$ cat src/rtl/mem_pkg.sv
// Purpose: shared FSM/owner encodings and default geometry for mem_arbiter.
// Latency: n/a (types and constants only).
// Backpressure: n/a.
package mem_pkg;

  typedef enum logic {
    IDLE = 1'b0,
    ACC  = 1'b1
  } state_t;

  typedef enum logic {
    OWN_I = 1'b0,
    OWN_D = 1'b1
  } owner_t;

  localparam int DEF_ADDR_W    = 8;
  localparam int DEF_DATA_W    = 8;
  localparam int DEF_DATA_BASE = 128;

endpackage

$ cat src/rtl/mem_arb_starve_ctr.sv
// Purpose: counts consecutive fetch losses, saturating at LIMIT.
// Latency: count updates on the clock after inc/clr; at_limit is a decode of the count.
// Backpressure: none; clr takes priority over inc.
module mem_arb_starve_ctr #(
  parameter int LIMIT = 4
) (
  input  logic clk,
  input  logic rst_n,
  input  logic inc,
  input  logic clr,
  output logic at_limit
);

  localparam int            CW   = $clog2(LIMIT + 1);
  localparam logic [CW-1:0] MAXV = CW'(LIMIT);

  logic [CW-1:0] r_cnt;

  // Clear on a fetch grant, otherwise count data wins over a waiting fetch.
  always_ff @(posedge clk) begin
    if (!rst_n) begin
      r_cnt <= '0;
    end else if (clr) begin
      r_cnt <= '0;
    end else if (inc && (r_cnt != MAXV)) begin
      r_cnt <= r_cnt + 1'b1;
    end
  end

  assign at_limit = (r_cnt == MAXV);

endmodule

$ cat src/rtl/mem_arbiter.sv
// Purpose: two-port (fetch/data) arbiter onto one single-cycle shared memory; MEM_PROTECT_EN blocks writes below DATA_BASE.
// Latency: request seen in IDLE cycle N, memory driven in N+1, valid pulse in N+2; one access per 2 cycles.
// Backpressure: x_stall = x_req & ~x_valid; requester holds its request until valid; data wins unless fetch is starved.
module mem_arbiter
  import mem_pkg::*;
#(
  parameter int ADDR_W       = DEF_ADDR_W,
  parameter int DATA_W       = DEF_DATA_W,
  parameter int DATA_BASE    = DEF_DATA_BASE,
  parameter int STARVE_LIMIT = 4
) (
  input  logic              clk,
  input  logic              rst_n,
  input  logic              if_req,
  input  logic [ADDR_W-1:0] if_addr,
  output logic [DATA_W-1:0] if_rdata,
  output logic              if_valid,
  output logic              if_stall,
  input  logic              d_req,
  input  logic              d_we,
  input  logic [ADDR_W-1:0] d_addr,
  input  logic [DATA_W-1:0] d_wdata,
  output logic [DATA_W-1:0] d_rdata,
  output logic              d_valid,
  output logic              d_stall,
  output logic [ADDR_W-1:0] mem_addr,
  output logic [DATA_W-1:0] mem_wdata,
  output logic              mem_wen,
  input  logic [DATA_W-1:0] mem_rdata,
  output logic              fault
);

  state_t            r_state;
  state_t            w_state_nxt;
  owner_t            r_owner;
  logic [ADDR_W-1:0] r_addr;
  logic [DATA_W-1:0] r_wdata;
  logic              r_we;
  logic [DATA_W-1:0] r_if_rdata;
  logic [DATA_W-1:0] r_d_rdata;
  logic              r_if_valid;
  logic              r_d_valid;

  logic w_if_elig;
  logic w_d_elig;
  logic w_grant;
  logic w_grant_i;
  logic w_at_limit;
  logic w_acc;
  logic w_acc_i;
  logic w_acc_d;
  logic w_low_addr;
  logic w_blocked;

  // A port that is receiving its valid this cycle does not compete.
  assign w_if_elig  = if_req & ~r_if_valid;
  assign w_d_elig   = d_req & ~r_d_valid;
  assign w_acc      = (r_state == ACC);
  assign w_acc_i    = w_acc & (r_owner == OWN_I);
  assign w_acc_d    = w_acc & (r_owner == OWN_D);
  assign w_low_addr = (r_addr < ADDR_W'(DATA_BASE));

  // Next-state and grant decision: data first unless fetch has lost too often.
  always_comb begin
    w_state_nxt = r_state;
    w_grant     = 1'b0;
    w_grant_i   = 1'b0;
    case (r_state)
      IDLE: begin
        if (w_if_elig || w_d_elig) begin
          w_grant     = 1'b1;
          w_grant_i   = w_if_elig & (~w_d_elig | w_at_limit);
          w_state_nxt = ACC;
        end
      end
      ACC:     w_state_nxt = IDLE;
      default: w_state_nxt = IDLE;
    endcase
  end

  mem_arb_starve_ctr #(
    .LIMIT (STARVE_LIMIT)
  ) u_starve (
    .clk      (clk),
    .rst_n    (rst_n),
    .inc      (w_grant & ~w_grant_i & if_req),
    .clr      (w_grant_i),
    .at_limit (w_at_limit)
  );

  // State register and winner operand latch.
  always_ff @(posedge clk) begin
    if (!rst_n) begin
      r_state <= IDLE;
      r_owner <= OWN_I;
      r_addr  <= '0;
      r_wdata <= '0;
      r_we    <= 1'b0;
    end else begin
      r_state <= w_state_nxt;
      if (w_grant) begin
        r_owner <= w_grant_i ? OWN_I : OWN_D;
        r_addr  <= w_grant_i ? if_addr : d_addr;
        r_wdata <= w_grant_i ? '0 : d_wdata;
        r_we    <= ~w_grant_i & d_we;
      end
    end
  end

  // Completion: capture read data at the end of ACC and pulse the owner's valid.
  always_ff @(posedge clk) begin
    if (!rst_n) begin
      r_if_valid <= 1'b0;
      r_d_valid  <= 1'b0;
      r_if_rdata <= '0;
      r_d_rdata  <= '0;
    end else begin
      r_if_valid <= w_acc_i;
      r_d_valid  <= w_acc_d;
      if (w_acc_i) begin
        r_if_rdata <= mem_rdata;
      end
      if (w_acc_d && !r_we) begin
        r_d_rdata <= mem_rdata;
      end
    end
  end

`ifdef MEM_PROTECT_EN
  logic r_fault;

  assign w_blocked = w_low_addr;

  // A suppressed write still completes; fault lines up with its d_valid.
  always_ff @(posedge clk) begin
    if (!rst_n) begin
      r_fault <= 1'b0;
    end else begin
      r_fault <= w_acc_d & r_we & w_blocked;
    end
  end

  assign fault = r_fault;
`else
  // Region decode is still elaborated so DATA_BASE stays in use; nothing is ever blocked.
  assign w_blocked = w_low_addr & 1'b0;
  assign fault     = 1'b0;
`endif

  // Memory is driven only during ACC; a reset landing on ACC aborts the write.
  assign mem_addr  = w_acc ? r_addr : '0;
  assign mem_wdata = w_acc ? r_wdata : '0;
  assign mem_wen   = rst_n & w_acc_d & r_we & ~w_blocked;

  assign if_rdata = r_if_rdata;
  assign if_valid = r_if_valid;
  assign if_stall = if_req & ~r_if_valid;
  assign d_rdata  = r_d_rdata;
  assign d_valid  = r_d_valid;
  assign d_stall  = d_req & ~r_d_valid;

endmodule

$ cat config.mk
export PLATFORM = ihp-sg13g2
export DESIGN_NAME = mem_arbiter
export DESIGN_NICKNAME = d
export VERILOG_FILES = /design/src/rtl/mem_pkg.sv /design/src/rtl/mem_arb_starve_ctr.sv /design/src/rtl/mem_arbiter.sv
export SDC_FILE = /design/constraint.sdc
export NUM_CORES = 1
export LEC_CHECK = 0
export BUFFER_PORTS_ARGS = -buffer_cell sg13g2_buf_2
export CORE_MARGIN = 20
export CORE_UTILIZATION = 25
export DETAILED_ROUTE_END_ITERATION = 10
export HOLD_SLACK_MARGIN = 0.02
export SLEW_MARGIN = 20
export SYNTH_ARGS = -nofsm -noshare
export SYNTH_HDL_FRONTEND = slang
export SYNTH_HIERARCHICAL = 1
export SYNTH_SLANG_ARGS = --single-unit
$ cat constraint.sdc
create_clock -name clk -period 1.6 [get_ports clk]
set_clock_uncertainty 0.2 [all_clocks]
set_input_delay 0.08 -clock clk [delete_from_list [all_inputs] [get_ports clk]]
set_output_delay 0.08 -clock clk [all_outputs]
set_load 0.01 [all_outputs]
==> results_dict.tcl, run 1 <==
set metrics [dict create \
    clk_pin_slew_ns 0.04 \
    vias 1924 \
    placed_cells 340 \
    drt_first_pass_iters 4 \
    dpl.hpwl_um 6850 \
    cts_tree "done" \
    min_from "r_wdata[2]$_SDFFE_PN0P_" \
    finalWorstSetupSlack_ns 0.0637 \
    drv_fanout 0 \
    clkPwrFrac_pct 19.5 \
    die_h_um 161 \
    crit_type "in -> reg" \
    post-route-period-util_pct 96.0 \
    critPathRequiredTime_ns 1.51 \
    drc 0 \
    root_buffer "buf_4" \
    die_w_um 161 \
    drt-metal2-wl_um 4860 \
    most-common-layout-cells "buf_2, dlygate4sd3_1, dfrbpq_1, tiehi, o21ai_1" \
    syn_area_per_cell_um2 16.3 \
    critPathLaunch "rst_n" \
    crit_buf_inv 4 \
    rsz0062_at_grt "no" \
    seq_area_frac_synth_pct 53.2 \
    path_max_fanout 7 \
    path_common_cell "dlygate4sd3_1" \
    clock_sinks 40 \
    setup-tns-final_ns 0 \
    via_per_inst 4.93 \
    overflow 0 \
    drt_iter0_markers 91 \
    synth_area_leaders "dfrbpq_1, o21ai_1, a21oi_1" \
    hold_violations 0 \
    relSlewSlack_pct 90.6 \
    diodes 0 \
    tightest_slew_ns 0.235 \
    die_area_um2 26000 \
    run_status "complete, no violations" \
    coreArea_um2 14200 \
    wl_per_cell_um 22.8 \
    setup_viol 0 \
    grt_max_degree 9 \
    critical-path-max-stage-delay_ns 0.38 \
    swShare_pct 18.1 \
    drive_gt1_share_pct 22.8 \
    leakage_nw 576 \
    insertion_delay_ns 0.23 \
    ctsResizeCount 0 \
    crit_path_top_delay_cell "dlygate4sd3_1" \
    synth_top_area_share_pct 53.2 \
    ant_nets 0 \
    cts.htree.levels 3 \
    syn_inst 226 \
    finalPower_mw 2.20 \
    worst_setup_path_end_kind "flop" \
    layout_commonest_cell "buf_2" \
    rows 31 \
    pre_cts_slack_ns 0.245 \
    synth.largest_area_cell "dfrbpq_1" \
    power_density_nw_per_um2 408 \
    hp-class "reg -> reg" \
    slew_viol_final 0 \
    reg2reg_from "if_valid$_SDFF_PN0_" \
    max_freq_mhz 651 \
    antenna_found_initial 0 \
    clk_path_buf_depth 2 \
    start_util_pct 26.0 \
    vdd_drop_max_mv 4.99 \
    syn_area_um2 3680 \
    cpLargestDelayFamily "buffers and inverters" \
    wl_metal4_um 146 \
    io_pins 75 \
    ys_warn_count 4 \
    wl_metal3_um 3890 \
    drv_cap 0 \
    pwr-share-seq_pct 66.2 \
    nets 429 \
    synth-seq-cells 40 \
    numCtsBuffers 9 \
    finish.utilization_pct 38.0 \
    gp_congestion 0.519 \
    pwr-share-comb_pct 14.2 \
    period_minus_slack_ns 1.54 \
    grtUsageTotal_pct 4.70 \
    n_tap_cell 0 \
    drt_wl_total_um 8900 \
    syn2layout_area_growth_pct 46.5 \
    instances_no_fill 390 \
    path_cells "dlygate4sd3_1, buf_2, nand2_1, dlygate4sd3_1, o21ai_1, dlygate4sd3_1" \
    grt_pass1_wl_um 13600 \
    cp.arrival_ns 1.45 \
    ys_types 26 \
    p_sw_mw 0.398 \
    intPower_mw 1.80 \
    first_global_vias 2083 \
    port_buffers 73 \
    cp-start-kind "input port" \
]
cell usage after synthesis:
cell type,number
buf_1,12
and2_1,25
a21oi_2,1
nor2_1,9
or2_2,1
nor2_2,2
a21oi_1,25
nand2b_1,4
dfrbpq_1,40
buf_4,2
inv_1,12
a21o_1,1
buf_2,1
nand2_1,18
tielo,1
nand2_2,1
nand3b_1,1
xor2_1,2
o21ai_1,34
nand2b_2,2
buf_8,2
nand3_1,10
tiehi,2
or2_1,1
mux2_1,8
nor3_1,9
final timing paths:
kind | slack, ns | to | cells past startpoint
setup / recovery | 0.06 | r_wdata[5]$_SDFFE_PN0P_ | 6
hold / removal | 0.09 | r_wdata[2]$_SDFFE_PN0P_ | 2
setup reg to reg | 0.10 | r_wdata[5]$_SDFFE_PN0P_ | 5
hold reg to reg | 0.09 | r_wdata[2]$_SDFFE_PN0P_ | 2
power groups by stage:
stage,sequential (mW),combinational [mW],clock [mW]
after global routing,1.46,0.347,0.485
final,1.46,0.313,0.430
after CTS,1.46,0.314,0.452
after global placement,1.47,0.246,0
after floorplan,1.47,0.158,0
after detailed placement,1.47,0.250,0
logic make-up after synthesis:
family / share of synthesized area (%)
multiplexers: 3.94
flip-flops: 53.2
XOR/XNOR: 0.789
buffers and inverters: 6.46
AO/OA/AOI/OAI: 15.3
AND/OR/NAND/NOR: 19.7
other: 0.591
worst reg2reg max path, delay by kind of cell, from the launching register on:
kind            cells  stage delay [ns]
compound gates      2             0.25
buf+inv             1             0.39
flops               1             0.19
simple gates        2             0.35
flip-flops by register name, summed over array words and instances, names as in the netlist:
signal	count
r_addr	8
r_wdata	8
r_owner	1
u_starve/r_cnt	3
if_valid	1
if_rdata	8
d_rdata	8
d_valid	1
r_state	1
r_we	1
metrics by stage:
stage | hold WS (ns) | cell area [um^2]
3_5_place_dp | 0.0551 | 4590
4_1_cts | 0.0913 | 5390
6_report | 0.0890 | 5390
3_3_place_gp | 0.0519 | 4590
5_1_grt | 0.115 | 5390
2_1_floorplan | -0.0149 | 3960
metal layers:
layer | GRT usage, % | vias up | share of wire (%)
Metal1 | - | 1067 | -
Metal2 | 12.0 | 829 | 55
Metal3 | 7.30 | 28 | 44
Metal4 | 0.0701 | 0 | 1.6
Metal5 | 0 | - | 0
cell type report:
type | count | area [um^2]
clock buffers | 9 | 131
fillers | 932 | 8780
inverters | 12 | 65.3
multi-input cells | 154 | 1460
flip-flops and latches | 40 | 1960
tie cells | 41 | 298
repair buffers | 134 | 1480
what timing repair did:
| item | CTS | global route |
|---|---|---|
| hold buffers | 41 | 0 |
| setup buffers | 0 | 0 |
| endpoints found under the hold margin | 40 | 0 |
No activity file was read; power rests on OpenSTA's default activity.
==> run 2: changes to the inputs <==
- ABC_AREA: default -> 1
- SYNTH_HIERARCHICAL: 1 -> default
==> run 2 against run 1 <==
Net effect: die area is 1.7% higher; clock-buffer cell count unchanged; largest power group unchanged; clock power is 4% lower; utilization grew 0.059 points; hold slack got worse by 0.0029 ns; synthesized cell count is 12% higher; synthesized area rose by 2.3%.
==> results_dict.tcl, run 2 <==
set metrics [dict create \
    run_status "complete, no violations" \
    clk_path_buf_depth 2 \
    finalPower_mw 2.21 \
    insertion_delay_ns 0.22 \
    ys_warn_count 1 \
    start_util_pct 26.3 \
    clock_sinks 40 \
    min_from "d_rdata[2]$_SDFFE_PN0P_" \
    numCtsBuffers 9 \
    drt_iter0_markers 89 \
    slew_viol_final 0 \
    post-route-period-util_pct 94.3 \
    register_area_um2 1960 \
    yosysMostFrequentCell "dfrbpq_1" \
    nets 463 \
    tightest_slew_ns 0.305 \
    r2r-end "r_wdata[0]$_SDFFE_PN0P_" \
    first_global_vias 2183 \
    drt_first_pass_iters 4 \
    overflow 0 \
    vdd_drop_max_mv 5.44 \
    rsz0062_at_grt "no" \
    seq_area_frac_synth_pct 52.0 \
    power_density_nw_per_um2 405 \
    gp_congestion 0.564 \
    clk_pin_slew_ns 0.04 \
    critPathRequiredTime_ns 1.50 \
    wl_per_cell_um 20.6 \
    layout_commonest_cell "buf_2" \
    drt_wl_total_um 8730 \
    port_buffers 73 \
    multi_input_area_um2 1320 \
    cts.htree.levels 3 \
    reg2reg_from "r_state$_SDFF_PN0_" \
    cp.arrival_ns 1.41 \
    setup-tns-final_ns 0 \
    drive_gt1_share_pct 23.8 \
    synth_top_area_share_pct 52.0 \
    cp-start-kind "input port" \
    grt_pass1_wl_um 13400 \
    drc 0 \
    yosys_most_used_dff "dfrbpq_1" \
    ant_nets 0 \
    diodes 0 \
    coreArea_um2 14300 \
    syn_inst 252 \
    syn_area_um2 3770 \
    syn_area_per_cell_um2 14.9 \
    die_area_um2 26500 \
    io_pins 75 \
    drv_cap 0 \
    antenna_found_initial 0 \
    period_minus_slack_ns 1.51 \
    relSlewSlack_pct 87.8 \
    crit_type "in -> reg" \
    rr_worst_depth 7 \
    path_max_fanout 8 \
    dpl.hpwl_um 6860 \
    min_to "d_rdata[2]$_SDFFE_PN0P_" \
    holdWs_ns 0.0861 \
    synth.largest_area_cell "dfrbpq_1" \
    drv_fanout 0 \
    synth-seq-cells 40 \
    synth_area_leaders "dfrbpq_1, a21oi_1, nand2_1" \
    root_buffer "buf_4" \
    worst_setup_path_end_kind "flop" \
    fillers 952 \
    n_tap_cell 0 \
    reg2reg_slack_ns 0.13 \
    die_h_um 163 \
    hold_violations 0 \
    die_w_um 163 \
    synthTopCellsByCount "dfrbpq_1, inv_1, nand2_1, a21oi_1, o21ai_1" \
    cts_tree "done" \
    syn2layout_area_growth_pct 45.1 \
    max_freq_mhz 663 \
    rows 31 \
    vias 1992 \
    most-common-layout-cells "buf_2, dfrbpq_1, tiehi" \
    via_per_inst 4.70 \
    leakage_nw 579 \
    setup_viol 0 \
    grt_max_degree 9 \
    hp-class "reg -> reg" \
    grtUsageTotal_pct 4.58 \
    hold_depth 2 \
    ys_types 23 \
]
[run 2: worst max path at each step]
| stage | start | end | depth (start not counted) |
|---|---|---|---|
| CTS | if_req | r_wdata[0]$_SDFFE_PN0P_ | 9 |
| global placement | r_state$_SDFF_PN0_ | r_addr[4]$_SDFFE_PN0P_ | 7 |
| floorplan | if_valid$_SDFF_PN0_ | r_owner$_SDFFE_PN0P_ | 8 |
| finish | if_req | r_wdata[0]$_SDFFE_PN0P_ | 9 |
| global route | r_state$_SDFF_PN0_ | r_wdata[0]$_SDFFE_PN0P_ | 7 |
| detailed placement | r_state$_SDFF_PN0_ | r_addr[6]$_SDFFE_PN0P_ | 7 |
[run 2: critical path: stages]
cell	delay [ns]
dlygate4sd3_1	0.35
buf_2	0.09
nand2_2	0.08
nor2_2	0.08
nand2_2	0.12
buf_8	0.12
nand3_1	0.04
a21oi_1	0.07
dlygate4sd3_1	0.39
[run 2: cell type report]
class	instances	share of cell area, %
sequential	40	35.9
timing repair buffer	140	27.6
multi-input combinational	151	24.1
tie	41	5.44
inverter	43	4.61
clock buffer	9	2.39
[run 2: cell families after synthesis]
kind of cell / Yosys count / share of synthesized area (%)
simple gates: 88 / 19.6
compound gates: 62 / 14.9
buf+inv: 59 / 12.7
flops: 40 / 52.0
other cells: 2 / 0.385
xor+xnor: 1 / 0.385
[run 2: layer usage]
metal   GRT usage, %  wire length [um]  share of wire (%)
Metal5             0                 0                  0
Metal4             0                71               0.81
Metal3          7.41              3820                 44
Metal2          11.4              4840                 55
[run 2: metrics by stage]
stage	utilization, %	std cells	setup WS, ns	area (um^2)
2_1_floorplan	-	291	0.572	4050
3_3_place_gp	32.4	370	0.359	4650
3_5_place_dp	32.4	370	0.292	4650
4_1_cts	37.6	417	0.00776	5400
5_1_grt	38.1	424	0.0143	5460
6_report	38.1	424	0.0909	5460
[run 2: timing repair]
action / CTS / global route
resized for setup: 0 / 3
setup buffers: 0 / 7
hold buffers: 38 / 0
hold endpoints to repair: 39 / 0
setup endpoints to repair: 0 / 2
[run 2: report_power, final]
group	internal [mW]	total, mW	switching [mW]
combinational	0.164	0.328	0.164
clock	0.206	0.413	0.207
sequential	1.45	1.47	0.0283
